--- src/rtl/conv_pkg.sv ---
// Shared types and helper functions for the sequential convolution engine.
package conv_pkg;

    typedef enum logic [1:0] {
        IDLE,
        MAC,
        EMIT,
        DONE
    } state_t;

    // Full-precision accumulator width for N products of two DW-bit samples
    function automatic int unsigned fw(input int unsigned dw, input int unsigned nn);
        return 2 * dw + $clog2(nn);
    endfunction

    // Output index width: covers n = 0 .. 2N-2
    function automatic int unsigned idx_w(input int unsigned nn);
        return $clog2(2 * nn - 1);
    endfunction

    function automatic int unsigned kmin(input int unsigned n, input int unsigned nn);
        return (n + 1 > nn) ? n + 1 - nn : 0;
    endfunction

    function automatic int unsigned kmax(input int unsigned n, input int unsigned nn);
        return (n < nn - 1) ? n : nn - 1;
    endfunction

endpackage

--- src/rtl/conv_mac.sv ---
// Single multiply-accumulate stage: FW-bit accumulator with synchronous clear and enable.
module conv_mac #(
    parameter int unsigned DW = 4,
    parameter int unsigned FW = 10
) (
    input  logic          clk,
    input  logic          rst_n,
    input  logic          clr,
    input  logic          en,
    input  logic [DW-1:0] a,
    input  logic [DW-1:0] b,
    output logic [FW-1:0] sum_c
);

    logic [FW-1:0] acc;
    logic [FW-1:0] prod;

    assign prod  = FW'(a) * FW'(b);
    assign sum_c = acc + prod;

    always_ff @(posedge clk) begin
        if (!rst_n) begin
            acc <= '0;
        end else if (clr) begin
            acc <= '0;
        end else if (en) begin
            acc <= sum_c;
        end
    end

endmodule

--- src/rtl/conv_sequencer.sv ---
// Sequential linear convolution of two N-sample vectors over one shared MAC.
// Optional macro CONV_SAT_EN: saturate (instead of truncate) results wider than OUT_W.
module conv_sequencer
    import conv_pkg::*;
#(
    parameter int unsigned N     = 4,
    parameter int unsigned DW    = 4,
    parameter int unsigned OUT_W = 10
) (
    input  logic                  clk,
    input  logic                  rst_n,
    input  logic                  start,
    input  logic [N*DW-1:0]       x_in,
    input  logic [N*DW-1:0]       h_in,
    output logic                  busy,
    output logic [OUT_W-1:0]      y_out,
    output logic [idx_w(N)-1:0]   y_idx,
    output logic                  y_valid,
    input  logic                  y_ready,
    output logic                  done
);

    localparam int unsigned FW   = fw(DW, N);
    localparam int unsigned IW   = idx_w(N);
    localparam int unsigned KW   = $clog2(N);
    localparam int unsigned LAST = 2 * N - 2;

    state_t           state, state_nxt;
    logic [IW-1:0]    n, n_nxt;
    logic [KW-1:0]    k, k_nxt;
    logic [KW-1:0]    hk;
    logic [DW-1:0]    x_r [N];
    logic [DW-1:0]    h_r [N];
    logic             load_c;
    logic             acc_clr;
    logic             acc_en;
    logic [FW-1:0]    sum_c;
    logic [OUT_W-1:0] y_out_nxt;
    logic [IW-1:0]    y_idx_nxt;

    // Reduce the full-precision accumulator to the output width
    function automatic logic [OUT_W-1:0] reduce(input logic [FW-1:0] a);
`ifdef CONV_SAT_EN
        if ((a >> OUT_W) != '0) begin
            return '1;
        end
`endif
        return OUT_W'(a);
    endfunction

    // h index n-k always lies in 0..N-1 while k is within [kmin(n), kmax(n)]
    assign hk = KW'(n - IW'(k));

    conv_mac #(
        .DW (DW),
        .FW (FW)
    ) u_mac (
        .clk   (clk),
        .rst_n (rst_n),
        .clr   (acc_clr),
        .en    (acc_en),
        .a     (x_r[k]),
        .b     (h_r[hk]),
        .sum_c (sum_c)
    );

    always_comb begin
        state_nxt = state;
        n_nxt     = n;
        k_nxt     = k;
        load_c    = 1'b0;
        acc_clr   = 1'b0;
        acc_en    = 1'b0;
        y_out_nxt = y_out;
        y_idx_nxt = y_idx;
        case (state)
            IDLE: begin
                if (start) begin
                    load_c    = 1'b1;
                    n_nxt     = '0;
                    k_nxt     = KW'(kmin(0, N));
                    acc_clr   = 1'b1;
                    state_nxt = MAC;
                end
            end
            MAC: begin
                acc_en = 1'b1;
                if (k == KW'(kmax(32'(n), N))) begin
                    // Sample is latched from the final sum so it appears with EMIT
                    y_out_nxt = reduce(sum_c);
                    y_idx_nxt = n;
                    state_nxt = EMIT;
                end else begin
                    k_nxt = k + KW'(1);
                end
            end
            EMIT: begin
                if (y_ready) begin
                    if (n == IW'(LAST)) begin
                        state_nxt = DONE;
                    end else begin
                        n_nxt     = n + IW'(1);
                        k_nxt     = KW'(kmin(32'(n) + 1, N));
                        acc_clr   = 1'b1;
                        state_nxt = MAC;
                    end
                end
            end
            DONE: begin
                state_nxt = IDLE;
            end
            default: begin
                state_nxt = IDLE;
            end
        endcase
    end

    always_ff @(posedge clk) begin
        if (!rst_n) begin
            state   <= IDLE;
            n       <= '0;
            k       <= '0;
            busy    <= 1'b0;
            y_valid <= 1'b0;
            done    <= 1'b0;
            y_out   <= '0;
            y_idx   <= '0;
        end else begin
            state   <= state_nxt;
            n       <= n_nxt;
            k       <= k_nxt;
            busy    <= (state_nxt != IDLE);
            y_valid <= (state_nxt == EMIT);
            done    <= (state_nxt == DONE);
            y_out   <= y_out_nxt;
            y_idx   <= y_idx_nxt;
        end
    end

    // Operand capture; contents only matter once a run has started
    always_ff @(posedge clk) begin
        if (load_c) begin
            for (int i = 0; i < N; i++) begin
                x_r[i] <= x_in[i*DW +: DW];
                h_r[i] <= h_in[i*DW +: DW];
            end
        end
    end

endmodule
--- config.mk ---
export PLATFORM = ihp-sg13g2
export DESIGN_NAME = conv_sequencer
export DESIGN_NICKNAME = d
export VERILOG_FILES = /design/src/rtl/conv_pkg.sv /design/src/rtl/conv_mac.sv /design/src/rtl/conv_sequencer.sv
export SDC_FILE = /design/constraint.sdc
export NUM_CORES = 1
export LEC_CHECK = 0
export ABC_AREA = 1
export ABC_CLOCK_PERIOD_IN_PS = 3500
export BUFFER_PORTS_ARGS = -buffer_cell sg13g2_buf_2
export CAP_MARGIN = 20
export CORE_MARGIN = 20
export CORE_UTILIZATION = 50
export DETAILED_ROUTE_END_ITERATION = 8
export PLACE_DENSITY = 0.71
export REMOVE_ABC_BUFFERS = 1
export SYNTH_ARGS = -nofsm -noshare
export SYNTH_HDL_FRONTEND = slang
export SYNTH_SLANG_ARGS = --single-unit
export TNS_END_PERCENT = 30
--- constraint.sdc ---
create_clock -name clk -period 3.5 [get_ports clk]
set_clock_uncertainty 0.05 [all_clocks]
set_input_delay 0 -clock clk [delete_from_list [all_inputs] [get_ports clk]]
set_output_delay 0 -clock clk [all_outputs]
set_load 0.03 [all_outputs]
==> results by group <==
Status
  • Status: finished with violations
  • Violated checks: max-fanout violations

STA
  • Final cycle utilization of the critical path: 0.795
  • Final setup vio count: 0
  • Minimum clock period: 2780 ps
  • Unrepaired setup endpoints after global routing: false
  • Final Worst Setup Slack: 718 ps
  • Least-Margin Pin Slew: 326 ps
  • Final Slew Violations: 0
  • FMAX: 359 MHz
  • Final setup TNS: 0 ps
  • Max-slew headroom: 0.870
  • Max-fanout violation count: 1
  • Hold WS: 11.7 ps
  • Hold Vio Cnt, Final: 0

Critical path
  • Worst path arrival time: 2940 ps
  • WS Path Type: reg -> reg
  • CP Launch Point: n[1]$_SDFFE_PN0P_
  • Critical path launch point type: flip-flop
  • Req. time, crit path: 3660 ps
  • CP Capture Type: flip-flop
  • Reg2Reg Launch Point: n[1]$_SDFFE_PN0P_
  • CP Max Fanout: 7

Clock tree
  • Number of hold buffers added after cts: 34
  • Root Driver: buf_4
  • Worst skew pair latency: 340 ps
  • Post_cts resized: 0
  • CTS tree: built
  • Inserted Clock Buffers: 17
  • Post-CTS Setup Repair Bufs: 0
  • CTS max path bufs: 2
  • Clock-pin slew on the worst setup and hold paths: 30 ps
  • H-tree depth: 4
  • TritonCTS Sinks: 67

Place
  • DP Area: 7750 um^2
  • Routability congestion estimate from global placement: 0.500
  • Port Buffers: 51
  • Worst slack, placed: 768 ps
  • Post-detail-place hpwl: 9300 um

GRT
  • Total congestion overflow: 0
  • Initial antenna violation count: 0
  • First-pass GRT wire length: 19,500 um
  • Largest net degree at the start of global routing: 17
  • Number of global-route vias before repair: 3,305
  • GRT Resource Usage Total: 0.0705

Power and ir drop
  • Leak pwr: 0.337 uW
  • Power Internal: 1910 uW
  • P per Cell Area: 307 nW/um^2
  • Switching share of power: 0.289
  • Max VDD drop: 0.00938 V
  • Combinational fraction of design power: 0.324
  • Net Sw Power: 778 uW
  • Clk pwr share: 0.216
  • Seq pwr share: 0.461

Die
  • CORE AREA: 13,200 um^2
  • Die width: 157 um
  • Die Ht: 157 um
  • FP Rows: 30
  • Die Area: 24,700 um^2
  • Initial Util: 0.520
  • # IOs: 52
  • Well-Tap Cells: 0

Cells and area
  • Filler instances: 646
  • Ratio of cells with drive above 1 in the final layout: 0.172
  • Final #Nets: 642
  • Sequential Area: 3280 um^2
  • Most frequent cells in the layout: dfrbpq_1 (67), tiehi (67), inv_1 (57)
  • N_diodes: 0
  • Layout area overhead: 27.5%
  • Final instance area: 8770 um^2
  • Fin util: 0.663
  • Multi-input combinational cell area: 3140 um^2

Detailed routing
  • Wire per inst: 19.7 um
  • Vias: 3,199
  • First drt pass iteration count: 6
  • Total Wirelength: 12,100 um
  • DRC violations left: 0
  • Iteration-0 DRC Markers: 166
  • Vias/cell: 5.18
  • DRT antenna net count: 0

Yosys
  • FF+latch count, synth: 67
  • Yosys cell types: 31
  • Gate Count Post-Synth: 435
  • Yosys warns: 1
  • Avg Cell Area, Syn: 15.8 um^2
  • Post-Syn Area: 6870 um^2
  • Post-synthesis sequential area ratio: 0.477

Min path
  • HP Start: start
  • Hold crit path type: in -> reg

Job
  • Max-cap viol count: 0
metal layers:
layer   global-route usage  up-vias  wire (um)  part of all wire
Metal5                   0        -          0                 0
Metal4            0.000940        0        389             0.032
Metal3               0.102       74       4690              0.39
Metal2               0.190     1359       7070              0.58
Metal1                   -     1766          -                 -
critical path, stage by stage, from the launching register on:
cell and delay (ps):
dfrbpq_1 250, xnor2_1 180, nand2_2 90, nand2_2 130, o21ai_1 240, nand2_2 130
nand2_2 60, nand2_1 60, nand3_1 80, nand2_2 80, nand2_1 40, nand3_1 140
nand2_2 70, nand2_1 70, a21oi_1 130, xnor2_1 130, o21ai_1 170, nand2_2 70
nand2_2 50, nand2_2 50, nand2_2 50, nand2_2 60, nand2_2 40, nand2_1 60
nand2_2 40, nand2_2 70, a21oi_2 60
power by group through the flow:
stage	Clock, uW	Combinational [uW]	Sequential [uW]
CTS	596	873	1240
floorplan	0	661	1260
global placement	0	826	1250
finish	581	871	1240
detailed placement	0	846	1250
global route	630	968	1250
cell type report:
cell class	count	share of cell area
sequential	67	0.374
multi-input combinational	305	0.358
timing repair buffer	102	0.130
tie	67	0.0555
clock buffer	17	0.0447
inverter	46	0.0290
clock inverter	13	0.00807
Yosys cell counts:
cell type,number,share of area
dfrbpq_1,67,0.48
a21oi_1,54,0.071
nand2_1,46,0.049
inv_1,44,0.035
o21ai_1,37,0.049
nor2_1,28,0.030
nand3_1,26,0.034
nand2_2,24,0.038
mux2_1,22,0.058
xnor2_1,21,0.044
xor2_1,11,0.023
buf_1,8,0.0084
nor2b_1,6,0.0079
a21oi_2,5,0.011
nand2b_2,5,0.011
nand2b_1,4,0.0053
a22oi_1,3,0.0047
buf_4,3,0.0063
dlygate4sd2_1,3,0.0063
a21o_1,2,0.0037
and2_1,2,0.0026
buf_8,2,0.0069
inv_2,2,0.0021
nand3b_1,2,0.0037
nor3_1,2,0.0026
a221oi_1,1,0.0021
and3_1,1,0.0018
nand4_1,1,0.0016
nor2_2,1,0.0016
or2_2,1,0.0016
tiehi,1,0.0011
path summary, 6_finish.rpt:
kind	end	slack [ps]	cells past startpoint
worst max-delay path	u_mac.acc[9]$_SDFFE_PP0P_	720	26
worst min-delay path	n[0]$_SDFFE_PN0P_	10	4
worst max register to register	u_mac.acc[9]$_SDFFE_PP0P_	720	26
worst min register to register	x_r[2][2]$_DFFE_PP_	250	2
cells by family after synthesis:
group	synth area share
compound gates	0.141
xor+xnor	0.0676
buf+inv	0.0649
flops	0.477
mux	0.0581
other cells	0.00106
simple gates	0.190
metrics by stage:
step / total power [uW] / instances
after floorplan: 1920 / 485
after global placement: 2080 / 553
after detailed placement: 2100 / 553
after CTS: 2710 / 617
after global routing: 2850 / 617
final: 2690 / 617
flip-flops by register name, indices dropped and copies added (netlist names), named ones only:
register	cells
busy	1
done	1
h_r	16
k	2
n	3
state	2
u_mac.acc	10
x_r	16
y_idx	3
y_out	10
y_valid	1
No activity file was read; power rests on OpenSTA's default activity.
